[config.mk]
export PLATFORM = ihp-sg13g2
export DESIGN_NAME = serial_word_deserializer
export DESIGN_NICKNAME = d
export VERILOG_FILES = /design/src/rtl/serial_word_deserializer.sv
export SDC_FILE = /design/constraint.sdc
export NUM_CORES = 1
export LEC_CHECK = 0
export BUFFER_PORTS_ARGS = -buffer_cell sg13g2_buf_4
export CAP_MARGIN = 0
export CORE_AREA = 18 18 81 84
export DETAILED_ROUTE_END_ITERATION = 10
export DIE_AREA = 0 0 99 102
export MAX_ROUTING_LAYER = Metal4
export PLACE_DENSITY_LB_ADDON = 0.2
export SYNTH_ARGS = -nofsm -noshare
export SYNTH_HDL_FRONTEND = slang
export SYNTH_SLANG_ARGS = --single-unit
[constraint.sdc]
create_clock -name clk -period 1.6 [get_ports clk]
set_clock_uncertainty 0.05 [all_clocks]
set_input_delay 0.32 -clock clk [delete_from_list [all_inputs] [get_ports clk]]
set_output_delay 0.32 -clock clk [all_outputs]
set_load 0.005 [all_outputs]
[src/rtl/serial_word_deserializer.sv]
// Serial-to-parallel word receiver with LSB/MSB-first bit order, a one-word
// valid/ready output stage and sticky overflow / framing error flags.
module serial_word_deserializer #(
   parameter int unsigned WIDTH = 4
) (
   input  logic                           clk,
   input  logic                           reset_n,
   input  logic                           dir,
   input  logic                           bit_valid,
   input  logic                           bit_in,
   input  logic                           frame_start,
   output logic [WIDTH-1:0]               dout,
   output logic                           dout_valid,
   input  logic                           dout_ready,
   output logic [$clog2(WIDTH+1)-1:0]     bit_count,
   output logic                           overflow,
   output logic                           frame_err,
   input  logic                           clr_err
);

   localparam int unsigned CntW = $clog2(WIDTH + 1);
   localparam logic [CntW-1:0] LastCnt = CntW'(WIDTH - 1);

   typedef enum logic [0:0] {StIdle, StCollect} state_e;

   state_e            state_q, state_d;
   logic [WIDTH-1:0]  shreg_q, shreg_d;
   logic              dir_q, dir_d;
   logic [CntW-1:0]   cnt_q, cnt_d;
   logic [WIDTH-1:0]  dout_q, dout_d;
   logic              dout_valid_q, dout_valid_d;
   logic              overflow_q, overflow_d;
   logic              frame_err_q, frame_err_d;

   logic              shift_dir;
   logic [WIDTH-1:0]  shifted;
   logic              ovf_event;
   logic              ferr_event;

   // Shifted register value; a frame-start bit uses the incoming dir, not dir_q.
   always_comb begin
      shift_dir = frame_start ? dir : dir_q;
      if (shift_dir) begin
         shifted = {shreg_q[WIDTH-2:0], bit_in};
      end else begin
         shifted = {bit_in, shreg_q[WIDTH-1:1]};
      end
   end

   // Next-state logic: bit collection, word completion, handshake and flags.
   always_comb begin
      state_d      = state_q;
      shreg_d      = shreg_q;
      dir_d        = dir_q;
      cnt_d        = cnt_q;
      dout_d       = dout_q;
      dout_valid_d = dout_valid_q;
      overflow_d   = overflow_q;
      frame_err_d  = frame_err_q;
      ovf_event    = 1'b0;
      ferr_event   = 1'b0;

      // Consumption first so a same-edge completion can reload the output.
      if (dout_valid_q && dout_ready) begin
         dout_valid_d = 1'b0;
      end

      if (bit_valid) begin
         if (frame_start) begin
            // A frame start inside a word abandons the partial word.
            ferr_event = (state_q == StCollect);
            dir_d      = dir;
            shreg_d    = shifted;
            cnt_d      = CntW'(1);
            state_d    = StCollect;
         end else if (state_q == StIdle) begin
            ferr_event = 1'b1;
         end else begin
            shreg_d = shifted;
            if (cnt_q == LastCnt) begin
               cnt_d   = '0;
               state_d = StIdle;
               if (!dout_valid_q || dout_ready) begin
                  dout_d       = shifted;
                  dout_valid_d = 1'b1;
               end else begin
                  ovf_event = 1'b1;
               end
            end else begin
               cnt_d = cnt_q + CntW'(1);
            end
         end
      end

      // Clear first, so a simultaneous error event wins.
      if (clr_err) begin
         overflow_d  = 1'b0;
         frame_err_d = 1'b0;
      end
      if (ovf_event) begin
         overflow_d = 1'b1;
      end
      if (ferr_event) begin
         frame_err_d = 1'b1;
      end
   end

   // State registers with asynchronous active-low reset.
   always_ff @(posedge clk or negedge reset_n) begin
      if (!reset_n) begin
         state_q      <= StIdle;
         shreg_q      <= '0;
         dir_q        <= 1'b0;
         cnt_q        <= '0;
         dout_q       <= '0;
         dout_valid_q <= 1'b0;
         overflow_q   <= 1'b0;
         frame_err_q  <= 1'b0;
      end else begin
         state_q      <= state_d;
         shreg_q      <= shreg_d;
         dir_q        <= dir_d;
         cnt_q        <= cnt_d;
         dout_q       <= dout_d;
         dout_valid_q <= dout_valid_d;
         overflow_q   <= overflow_d;
         frame_err_q  <= frame_err_d;
      end
   end

   assign dout       = dout_q;
   assign dout_valid = dout_valid_q;
   assign bit_count  = cnt_q;
   assign overflow   = overflow_q;
   assign frame_err  = frame_err_q;

endmodule

-- After elaboration in Yosys (flattened, before gate mapping)
Cells that the tools add are included.
- register bits after elaboration: 16
- logic and storage cells: 46
- reduce and logical (&&, ||, !) cells: 8
- bitwise logic cells: 1
- add/subtract/negate cells: 1
- multiplexer cells: 27
- eq/ne operators: 1
- operators by type and width (cell ; count):
    $mux 1 ; 21
    $mux 4 ; 3
    $mux 3 ; 3
    $reduce_bool 2->1 ; 3
    $reduce_and 5->1 ; 1
    $add 3x1->3 const B ; 1
    $eq 3x2->1 const B ; 1
    $reduce_and 2->1 ; 1
    $logic_and 1x1->1 ; 1
    $logic_not 1->1 ; 1
    $logic_or 1x1->1 ; 1
    $not 1->1 ; 1

-- Logic depth before layout (Yosys ltp)
Gate-level depths: netlist (run 1).
- depth after elaboration: 8
- depth in mapped cells: 4
- mapped depth without buffers: 3

-- Worst setup path after synthesis (run 1)
Ideal clock, no wire load.
- path kind: input to register
- start: input bit_valid
- end: register dout_q[2], in the netlist dout[2]
- stages: 4
- buffers on the path: 1
- arrival: 0.818 ns
- required time: 1.428 ns
- setup slack: 0.610 ns
- path through: nor2b_2 and4_1 buf_8 mux2_1
- word-level cells in the longest chain between the ends: 1
- RTL lines (element ; line ; RTL):
    start: declaration ; 9 ; input logic bit_valid,
    $reduce_and 5->1 (no line) ; -- ;
    end signal: assignment ; 124 ; dout_q <= dout_d;
    end: declaration ; 30 ; logic [WIDTH-1:0] dout_q, dout_d;
Every way passes these cells.
A chain may end at the register's enable or synchronous reset.

-- Worst setup path in the final report (run 1)
- start: register state_q
- end: register cnt_q[1], in the netlist bit_count[1]
- word-level cells in the longest chain between the ends: 2
- RTL lines (element ; line ; RTL):
    start: declaration ; 26 ; state_e state_q, state_d;
    start signal: assignment ; 111 ; state_q <= StIdle;
    start signal: assignment ; 120 ; state_q <= state_d;
    $reduce_bool 2->1 (no line) ; -- ;
    $reduce_and 2->1 (no line) ; -- ;
    end signal: assignment ; 123 ; cnt_q <= cnt_d;
    end: declaration ; 29 ; logic [CntW-1:0] cnt_q, cnt_d;
Every way passes these cells.

==> metrics.md, run 1 <==
| Metric | Value |
|---|---|
| Status | `finished clean` |
| Die Y | `102 µm` |
| Total of max-cap violations | `0` |
| Placed cells | `79` |
| Commonest non-fill, non-tap cell in the layout | `buf_4` |
| Setup TNS | `0 ns` |
| Final wirelength | `2.106 mm` |
| Remaining DRCs | `0` |
| Largest net degree at the start of global routing | `9` |
| Hold crit path type | `reg -> reg` |
| Post-layout minimum cycle time | `1.007 ns` |
| H-tree depth | `2` |
| DR top layer | `Metal4` |
| Post-DRT Antenna Nets | `0` |
| CP max FO | `7` |
| Startpoint Class | `flip-flop` |
| Arrival @ worst endpoint | `1.03 ns` |
| Yosys cell types | `18` |
| Simple-gate portion of the synthesized area | `9.274%` |
| DR pass1 iterations | `4` |
| Layout net count | `94` |
| P_leak | `0.1599 µW` |
| Gpl congestion | `0.5852` |
| Number of DRC markers in iteration 0 | `12` |
| DRT Metal2 WL | `1.039 mm` |
| Total grt overflow | `0` |
| Register area share after synthesis | `58.07%` |
| Measured slew at the worst slew-check pin | `0.3923 ns` |
| Antenna violations before repair | `0` |
| CP required | `1.62 ns` |
| Final hold viol count | `0` |
| Vias in the first global route | `543` |
| CTS Buf Count | `5` |
| Clk sinks | `16` |
| Mux cell area share after synthesis | `19.09%` |
| Critical Setup Path Class | `reg -> reg` |
| Post-synth top area share | `58.07%` |
| Yosys reg bits | `16` |
| Post-CTS setup buffers | `0` |
| Slowest CP cell | `o21ai_1` |
| Layout cell share with drive strength beyond 1 | `30.95%` |
| GR Util All Layers | `4.665%` |
| Fmax | `993.4 MHz` |
| Syn Inst Count | `62` |
| Die Wd | `99 µm` |
| Most frequent CP cell | `o21ai_1` |
| Clk Latency, worst-skew pair | `0.18 ns` |
| Core region area | `4010 µm²` |
| Synth area leaders | `dfrbpq_1, mux2_1, o21ai_1, mux2_2, inv_1` |
| DR WL Metal4 | `36 µm` |
| Crit path cell chain | `o21ai_1 > o21ai_1 > a21o_1` |
| Clk buf depth | `2` |
| PortBufs | `17` |
| Syn nets | `70` |
| Post_cts resized | `0` |
| Metal3 WL post-DR | `1.030 mm` |
| Top cell type by total area after synthesis | `dfrbpq_1` |
| Cell Area, Synth | `1350 µm²` |
| Number of I/O pins | `18` |
| Total number of vias | `489` |
| Crit. End Element | `flip-flop` |
| Peak VDD IR | `3725 µV` |
| Die footprint | `10,100 µm²` |
| Rel. slew slack | `84.35%` |
| Compound-Gate Fraction of Synth Area | `8.062%` |
| First-pass GRT wire length | `3.369 mm` |
| DR WL/cell | `25.07 µm` |
| Clk pin slew, worst setup/hold paths | `0.05 ns` |
| PwrDens | `784.9 nW/µm²` |
| # diodes | `0` |
| Most frequent cells in the layout | `buf_4, dfrbpq_1, mux2_1` |
| Root Driver | `buf_2` |
| Avg Cell Area, Syn | `21.77 µm²` |
| Crit path largest cell delay | `0.35 ns` |
| Number of synthesis warnings | `1` |
| # rows | `17` |
| Number of hold buffers added after cts | `0` |
| Fin cells | `84` |
| RSZ-0062 raised after global routing | `no` |
| Tap Count | `0` |
| Post-synthesis xor/xnor area fraction | `1.075%` |
| Main combinational cell family by area after synthesis | `multiplexers` |
| Endpoints failing setup | `0` |
| Period utilisation layout | `62.91%` |
| Max-fanout violation count | `0` |
| Via/cell ratio | `5.821` |
| Slew Limit Fails | `0` |
| Area delta synth->final | `20.30%` |
| CTS tree | `done` |
| Final HPWL DP | `1.650 mm` |
| Starting Density | `33.67%` |
-- final timing paths --
kind,cells after the start,slack (ns),from,to
min,2,0.25,overflow,overflow
min reg2reg,2,0.25,overflow,overflow
max,3,0.59,state_q,bit_count[1]
min in group asynchronous,1,0.28,reset_n,frame_err
max reg2reg,3,0.59,state_q,bit_count[1]
max in group asynchronous,2,0.96,reset_n,dout[0]
-- kinds of logic after synthesis --
logic type	Yosys count
compound gates	11
mux	14
flops	16
xor+xnor	1
buf+inv	7
simple gates	13
-- state kept, by name, summed over array words and instances, names as in the netlist --
| signal | count |
|---|---|
| bit_count | 3 |
| frame_err | 1 |
| state_q | 1 |
| dout_valid | 1 |
| shreg_q | 4 |
| overflow | 1 |
| dout | 4 |
| dir_q | 1 |
-- cells in the mapped netlist --
cell	instances
nand2_1	2
inv_1	5
mux2_2	2
nand3_1	2
and4_1	1
o21ai_1	5
nor2_1	1
mux2_1	12
buf_2	1
nand2b_1	3
a22oi_1	1
and2_1	2
a21o_1	2
xnor2_1	1
nor2b_2	2
dfrbpq_1	16
buf_8	1
a21oi_1	3
-- per-layer routing --
layer | up-vias | GRT usage (%)
Metal5 | - | -
Metal2 | 210 | 7.992
Metal1 | 272 | -
Metal3 | 7 | 5.723
Metal4 | 0 | 0
-- worst max-delay path: cells and delay by family, from the launching register on --
family | cells | cell delay [ns]
flops | 1 | 0.23
compound gates | 3 | 0.61
-- layout make-up --
cell class                      count  area, µm²
Multi-Input combinational cell     39      506.2
Fill cell                         249       2386
Sequential cell                    16      783.8
Clock buffer                        5      45.36
Timing Repair Buffer               19      261.3
Inverter                            5      27.22
-- per-stage QoR --
step                hold slack, ns  util (%)  setup WS [ns]  total power, µW  instance area [µm²]
CTS                         0.2517     40.50         0.5711             1291                 1624
global route                0.2566     40.50         0.5105             1354                 1624
finish                      0.2472     40.50         0.5934             1275                 1624
global placement            0.2311     39.37         0.4522             1143                 1579
detailed placement          0.2352     39.37         0.4253             1143                 1579
floorplan                   0.2239         -         0.6098            993.6                 1350
-- where the power goes --
group / total [µW] / switching, µW / internal, µW
logic: 317 / 99.9 / 217
clock network: 147 / 84.9 / 61.7
registers: 811 / 72.0 / 739
Power figures use the tool's default switching activity.
==> inputs of run 2 (changes only) <==
clock period = 1 ns   (was 1.6 ns; I/O delays follow)
==> run 2 against run 1 <==
Against the previous run:
- final cell count is 7.1% higher
- combinational power is 81% higher
- design area is 3.4% higher
- die area stayed put
- first-iteration DRC count is 140% higher
- via count is 1.2% higher
- register-to-register slack worse by 0.52 ns
- critical path depth stayed put
==> metrics.md, run 2 (same netlist as run 1, synthesis figures left out) <==
| Metric | Value |
|---|---|
| Clk pin slew, worst setup/hold paths | `0.05 ns (about the same)` |
| Buf+Inv Stages, Crit Path | `0 (unchanged)` |
| Slew Limit Fails | `0 (unchanged)` |
| Seq pwr share | `60.9% (-2.7 points)` |
| GRT busiest layer | `Metal2` |
| Status | `finished clean` |
| Switching portion of total power | `20.57% (+0.43 points)` |
| P_leak | `0.1538 µW (-3.8%)` |
| Post_cts resized | `0 (unchanged)` |
| DR WL/cell | `25.10 µm (+0.11%)` |
| Clk Latency, worst-skew pair | `0.19 ns (about the same)` |
| Metal2 usage | `8.228% (+0.24 points)` |
| Metal3 Usage GRT | `5.983% (+0.26 points)` |
| Total number of vias | `495 (+1.2%)` |
| CP top delay family | `simple AND/OR/NAND/NOR gates` |
| Crit. End Element | `flip-flop` |
| Layout cell share with drive strength beyond 1 | `32.22% (+1.3 points)` |
| CTS Buf Count | `5 (unchanged)` |
| Post-DRT Antenna Nets | `0 (unchanged)` |
| Total grt overflow | `0 (unchanged)` |
| Setup TNS | `0 ns (unchanged)` |
| Die Y | `102 µm (unchanged)` |
| Crit path largest cell delay | `0.25 ns (-0.10 ns)` |
| Fmax | `1078 MHz (+8.5%)` |
| Post-layout minimum cycle time | `0.9275 ns (-0.07912 ns)` |
| Measured slew at the worst slew-check pin | `0.1345 ns (-0.2578 ns)` |
| GR Util All Layers | `4.838% (+0.17 points)` |
| Rel. slew slack | `94.64% (+10 points)` |
| Setup slack at placement | `0.01371 ns (-0.4115 ns)` |
| Utilization after layout | `41.86% (+1.4 points)` |
| Commonest non-fill, non-tap cell in the layout | `buf_4` |
| Die footprint | `10,100 µm² (unchanged)` |
| Final worst slack | `0.07252 ns (-0.5209 ns)` |
| Clk buf depth | `2 (unchanged)` |
| CP required | `1.02 ns (-0.60 ns)` |
| Number of hold buffers added after cts | `0 (unchanged)` |
| Final HPWL DP | `1.759 mm (+6.6%)` |
| Core region area | `4010 µm² (unchanged)` |
| RSZ-0062 raised after global routing | `no` |
| PwrDens | `1238 nW/µm² (+58%)` |
| CTS tree | `done` |
| P_sw | `427.6 µW (+67%)` |
| H-tree depth | `2 (unchanged)` |
| Critical Setup Path Class | `reg -> reg` |
| Endpoints failing setup | `0 (unchanged)` |
| Peak VDD IR | `7159 µV (+92%)` |
| PortBufs | `17 (unchanged)` |
| # rows | `17 (unchanged)` |
| Root Driver | `buf_2` |
| Clock power frac | `11.5% (about the same)` |
| Post-CTS setup buffers | `0 (unchanged)` |
| Remaining DRCs | `0 (unchanged)` |
| Number of DRC markers in iteration 0 | `29 (+17)` |
| Tap Count | `0 (unchanged)` |
| Area delta synth->final | `24.33%` |
| P_int | `1651 µW (+62%)` |
| Layout net count | `100 (+6.4%)` |
| Metal4 Use GR | `0% (unchanged)` |
| Comb power frac | `27.6% (+2.7 points)` |
| First-pass GRT wire length | `3.585 mm (+6.4%)` |
| Largest net degree at the start of global routing | `9 (unchanged)` |
| Vias in the first global route | `587 (+8.1%)` |
| Final wirelength | `2.259 mm (+7.3%)` |
| Most frequent cells in the layout | `buf_4, dfrbpq_1, mux2_1, buf_2` |
| Arrival @ worst endpoint | `0.95 ns (-0.08 ns)` |
| # diodes | `0 (unchanged)` |
| Final hold viol count | `0 (unchanged)` |
| Period utilisation layout | `92.75% (+30 points)` |
| Number of I/O pins | `18 (unchanged)` |
| Clk sinks | `16 (unchanged)` |
| Total of max-cap violations | `0 (unchanged)` |
| Starting Density | `33.67% (unchanged)` |
| DR pass1 iterations | `3 (-1)` |
| Hold crit path type | `in -> async` |
| CP max FO | `4 (-3)` |
| Crit path cell chain | `nor2b_2 > and4_1 > mux2_1` |
| Startpoint Class | `flip-flop` |
| Die Wd | `99 µm (unchanged)` |
| Via/cell ratio | `5.500 (-5.5%)` |
| Max-fanout violation count | `0 (unchanged)` |
| Slowest CP cell | `and4_1` |
| Gpl congestion | `0.5843 (-0.15%)` |
| Antenna violations before repair | `0 (unchanged)` |
[run 2: cell types whose count changed in the layout (fill, tap and decap cells not counted)]
cell | previous run | this run
buf_1 | 2 | 5
buf_4 | 17 | 18
buf_2 | 5 | 7
[run 2: cell type report]
class / instances / area [µm²]
Fill cell: 257 / 2332
Clock buffer: 5 / 45.36
Inverter: 5 / 27.22
Timing Repair Buffer: 25 / 315.7
Multi-Input combinational cell: 39 / 506.2
Sequential cell: 16 / 783.8
[run 2: per-layer routing]
layer	vias up	wire length, µm
Metal5	-	0
Metal4	0	0
Metal3	0	1061
Metal2	213	1197
Metal1	282	-
[run 2: final timing paths]
kind / startpoint / slack [ns] / endpoint / depth (start not counted)
max: state_q / 0.07 / dout[1] / 3
min: reset_n / 0.14 / frame_err / 1
max reg2reg: state_q / 0.07 / dout[1] / 3
min reg2reg: overflow / 0.25 / overflow / 2
max in group asynchronous: reset_n / 0.57 / dout[0] / 2
min in group clk: clr_err / 0.17 / overflow / 4
[run 2: per-stage QoR]
stage               std cells  power (µW)  hold WS [ns]  area, µm²
floorplan                  62        1590        0.2239       1350
global placement           85        1859        0.2318       1633
detailed placement         85        1863        0.2448       1633
CTS                        90        2102        0.1305       1678
global route               90        2197        0.1131       1678
finish                     90        2079        0.1365       1678
[run 2: power groups by stage]
stage / Clock, µW / Combinational [µW] / Sequential (µW)
2_1_floorplan: 0 / 306 / 1280
3_3_place_gp: 0 / 579 / 1280
3_5_place_dp: 0 / 579 / 1280
4_1_cts: 249 / 581 / 1270
5_1_grt: 279 / 629 / 1290
6_report: 239 / 573 / 1270
==> inputs of run 3 (changes only) <==
ABC_AREA = 1   (was unset)
==> run 3 against run 2 <==
Against the previous run:
- global-route usage grew 0.56 points
- synthesized area grew 3.9%
- design area rose by 2.5%
- critical endpoint is now dout[3]
- final cell count rose by 29%
- largest power group unchanged
- maximum frequency rose by 6.7%
==> metrics.md, run 3 <==
| Metric | Value |
|---|---|
| Hold crit path type | `in -> reg` |
| Fmax | `1150 MHz (+6.7%)` |
| Post_cts resized | `0 (unchanged)` |
| Syn nets | `99 (+41%)` |
| Largest net degree at the start of global routing | `9 (unchanged)` |
| Gpl congestion | `0.5595 (-4.2%)` |
| Area delta synth->final | `22.64%` |
| Compound-Gate Fraction of Synth Area | `5.821% (-2.2 points)` |
| Avg Cell Area, Syn | `15.41 µm² (-29%)` |
| Most used DFF post-synth | `dfrbpq_1` |
| Switching portion of total power | `21.51% (+0.93 points)` |
| First-pass GRT wire length | `4.111 mm (+15%)` |
| Via/cell ratio | `5.612 (+2.0%)` |
| P_sw | `376.0 µW (-12%)` |
| Placed cells | `111 (+31%)` |
| Core region area | `4010 µm² (unchanged)` |
| Crit path cell chain | `nand2_2 > nor2_2 > nand3_1 > nand2_1 > nand2_1` |
| Fin cells | `116 (+29%)` |
| Number of DRC markers in iteration 0 | `30 (+3.4%)` |
| Layout net count | `126 (+26%)` |
| Commonest non-fill, non-tap cell in the layout | `nand2_1` |
| CP required | `1.03 ns (about the same)` |
| Arrival @ worst endpoint | `0.90 ns (-0.05 ns)` |
| CP max FO | `4 (unchanged)` |
| Setup TNS | `0 ns (unchanged)` |
| Max-fanout violation count | `0 (unchanged)` |
| Clk Latency, worst-skew pair | `0.19 ns (about the same)` |
| Clock power frac | `14.0% (+2.5 points)` |
| Most frequent CP cell | `nand2_1` |
| DR WL/cell | `21.86 µm (-13%)` |
| Cell Area, Synth | `1403 µm² (+3.9%)` |
| Layout cell share with drive strength beyond 1 | `31.03% (-1.2 points)` |
| Status | `finished clean` |
| PwrDens | `1016 nW/µm² (-18%)` |
| Buf+Inv Stages, Crit Path | `0 (unchanged)` |
| Comb power frac | `20.2% (-7.4 points)` |
| Die footprint | `10,100 µm² (unchanged)` |
| Slowest CP cell | `dfrbpq_1` |
| Total of max-cap violations | `0 (unchanged)` |
| Total grt overflow | `0 (unchanged)` |
| CTS Buf Count | `5 (unchanged)` |
| Number of I/O pins | `18 (unchanged)` |
| Count leader, synth | `nand2_1` |
| PortBufs | `17 (unchanged)` |
| P_leak | `0.1526 µW (-0.77%)` |
| Critical Setup Path Class | `reg -> reg` |
| GR Util All Layers | `5.400% (+0.56 points)` |
| CTS tree | `done` |
| Final wirelength | `2.536 mm (+12%)` |
| Slew Limit Fails | `0 (unchanged)` |
| Filler cells | `246 (-4.3%)` |
| Yosys reg bits | `16 (unchanged)` |
| Startpoint Class | `flip-flop` |
| Clk buf depth | `2 (unchanged)` |
| H-tree depth | `2 (unchanged)` |
| Seq pwr share | `65.8% (+4.9 points)` |
| Peak VDD IR | `4875 µV (-32%)` |
| Number of synthesis warnings | `1 (unchanged)` |
| Root Driver | `buf_2` |
| # rows | `17 (unchanged)` |
| Final hold viol count | `0 (unchanged)` |
| Endpoints failing setup | `0 (unchanged)` |
| Period utilisation layout | `86.96% (-5.8 points)` |
| Simple-gate portion of the synthesized area | `32.47% (+23 points)` |
| Top cell type by total area after synthesis | `dfrbpq_1` |
| Post-synthesis xor/xnor area fraction | `0% (-1.1 points)` |
| Vias in the first global route | `685 (+17%)` |
| Crit. End Element | `flip-flop` |
| Rel. slew slack | `93.21% (-1.4 points)` |
| Tap Count | `0 (unchanged)` |
| DR pass1 iterations | `4 (+1)` |
| Measured slew at the worst slew-check pin | `0.1704 ns (+0.03585 ns)` |
| Antenna violations before repair | `0 (unchanged)` |
| Starting Density | `34.98% (+1.3 points)` |
| Total number of vias | `651 (+32%)` |
| Die Y | `102 µm (unchanged)` |
| Synth area leaders | `dfrbpq_1, nand2_1, nand2_2, nand3_1, o21ai_1` |
| P_int | `1372 µW (-17%)` |
| Crit path largest cell delay | `0.23 ns (-0.02 ns)` |
| FF+latch area | `783.8 µm² (unchanged)` |
| # diodes | `0 (unchanged)` |
| Most frequent cells after synthesis | `nand2_1, dfrbpq_1, inv_1, nand2_2, nand3_1` |
| RSZ-0062 raised after global routing | `no` |
| Multi-input logic area | `555.2 µm² (+9.7%)` |
| Post-DRT Antenna Nets | `0 (unchanged)` |
| Post-synth top area share | `55.89% (-2.2 points)` |
| Die Wd | `99 µm (unchanged)` |
| Remaining DRCs | `0 (unchanged)` |
| Most frequent cells in the layout | `nand2_1, buf_4, dfrbpq_1, inv_1, buf_2` |
| Post-CTS setup buffers | `0 (unchanged)` |
| Clk pin slew, worst setup/hold paths | `0.05 ns (about the same)` |
| Total Power | `1748 µW (-16%)` |
| Number of hold buffers added after cts | `0 (unchanged)` |
| Mux cell area share after synthesis | `1.294% (-18 points)` |
| Final hold slack | `0.1127 ns (-0.02375 ns)` |
| CP top delay family | `simple AND/OR/NAND/NOR gates` |
| Register area share after synthesis | `55.89% (-2.2 points)` |
| Yosys cell types | `17 (-1)` |
| Final HPWL DP | `2.001 mm (+14%)` |
| Syn Inst Count | `91 (+47%)` |
| Post-layout minimum cycle time | `0.8696 ns (-0.05792 ns)` |
| Clk sinks | `16 (unchanged)` |
| Main combinational cell family by area after synthesis | `simple AND/OR/NAND/NOR gates` |
-- run 3: changes by cell type after synthesis, moves of 4 or more --
cell	previous run	this run
nand2_2	0	6
mux2_1	12	1
nand3_1	2	6
nand2_1	2	35
-- run 3: per-stage QoR --
stage               area, µm²  util [%]  setup slack [ns]
finish                   1720     42.90            0.1304
global route             1720     42.90           0.04217
CTS                      1720     42.90            0.1165
detailed placement       1675     41.76           0.08931
global placement         1675     41.76           0.09912
floorplan                1403         -            0.2559
-- run 3: layer usage --
metal | track usage, % | vias to the layer above | routed length [µm]
Metal4 | 0 | 0 | 16
Metal2 | 9.309 | 295 | 1340
Metal3 | 6.577 | 4 | 1178
Metal1 | - | 352 | -
Metal5 | - | - | 0
-- run 3: kinds of logic (layout without fill, tap and decap cells) --
kind of cell	after synthesis	after routing
and+or+nand+nor	55	55
AOI/OAI and AO/OA	9	9
buffers and inverters	10	35
DFF	16	16
muxes	1	1
-- run 3: final timing paths --
check / startpoint / end / slack, ns / cells after the start
worst max-delay path: bit_count[0] / dout[3] / 0.13 / 5
min in group asynchronous: reset_n / shreg_q[2] / 0.29 / 2
worst min-delay path: clr_err / frame_err / 0.11 / 2
max in group asynchronous: reset_n / dout_valid / 0.58 / 2
worst min register to register: frame_err / frame_err / 0.25 / 2
worst max register to register: bit_count[0] / dout[3] / 0.13 / 5
-- run 3: area by class of cell --
cell class              instances  share of cell area [%]
multi-input cells              65                   32.28
repair buffers                 20                   15.82
clock buffers                   5                   2.637
inverters                      10                   3.692
flip-flops and latches         16                   45.57
-- run 3: power groups by stage --
stage / clock network, µW / registers, µW / logic (µW)
after CTS: 250 / 1150 / 360
after detailed placement: 0 / 1160 / 358
after floorplan: 0 / 1150 / 162
final: 244 / 1150 / 354
after global placement: 0 / 1160 / 360
after global routing: 271 / 1160 / 396
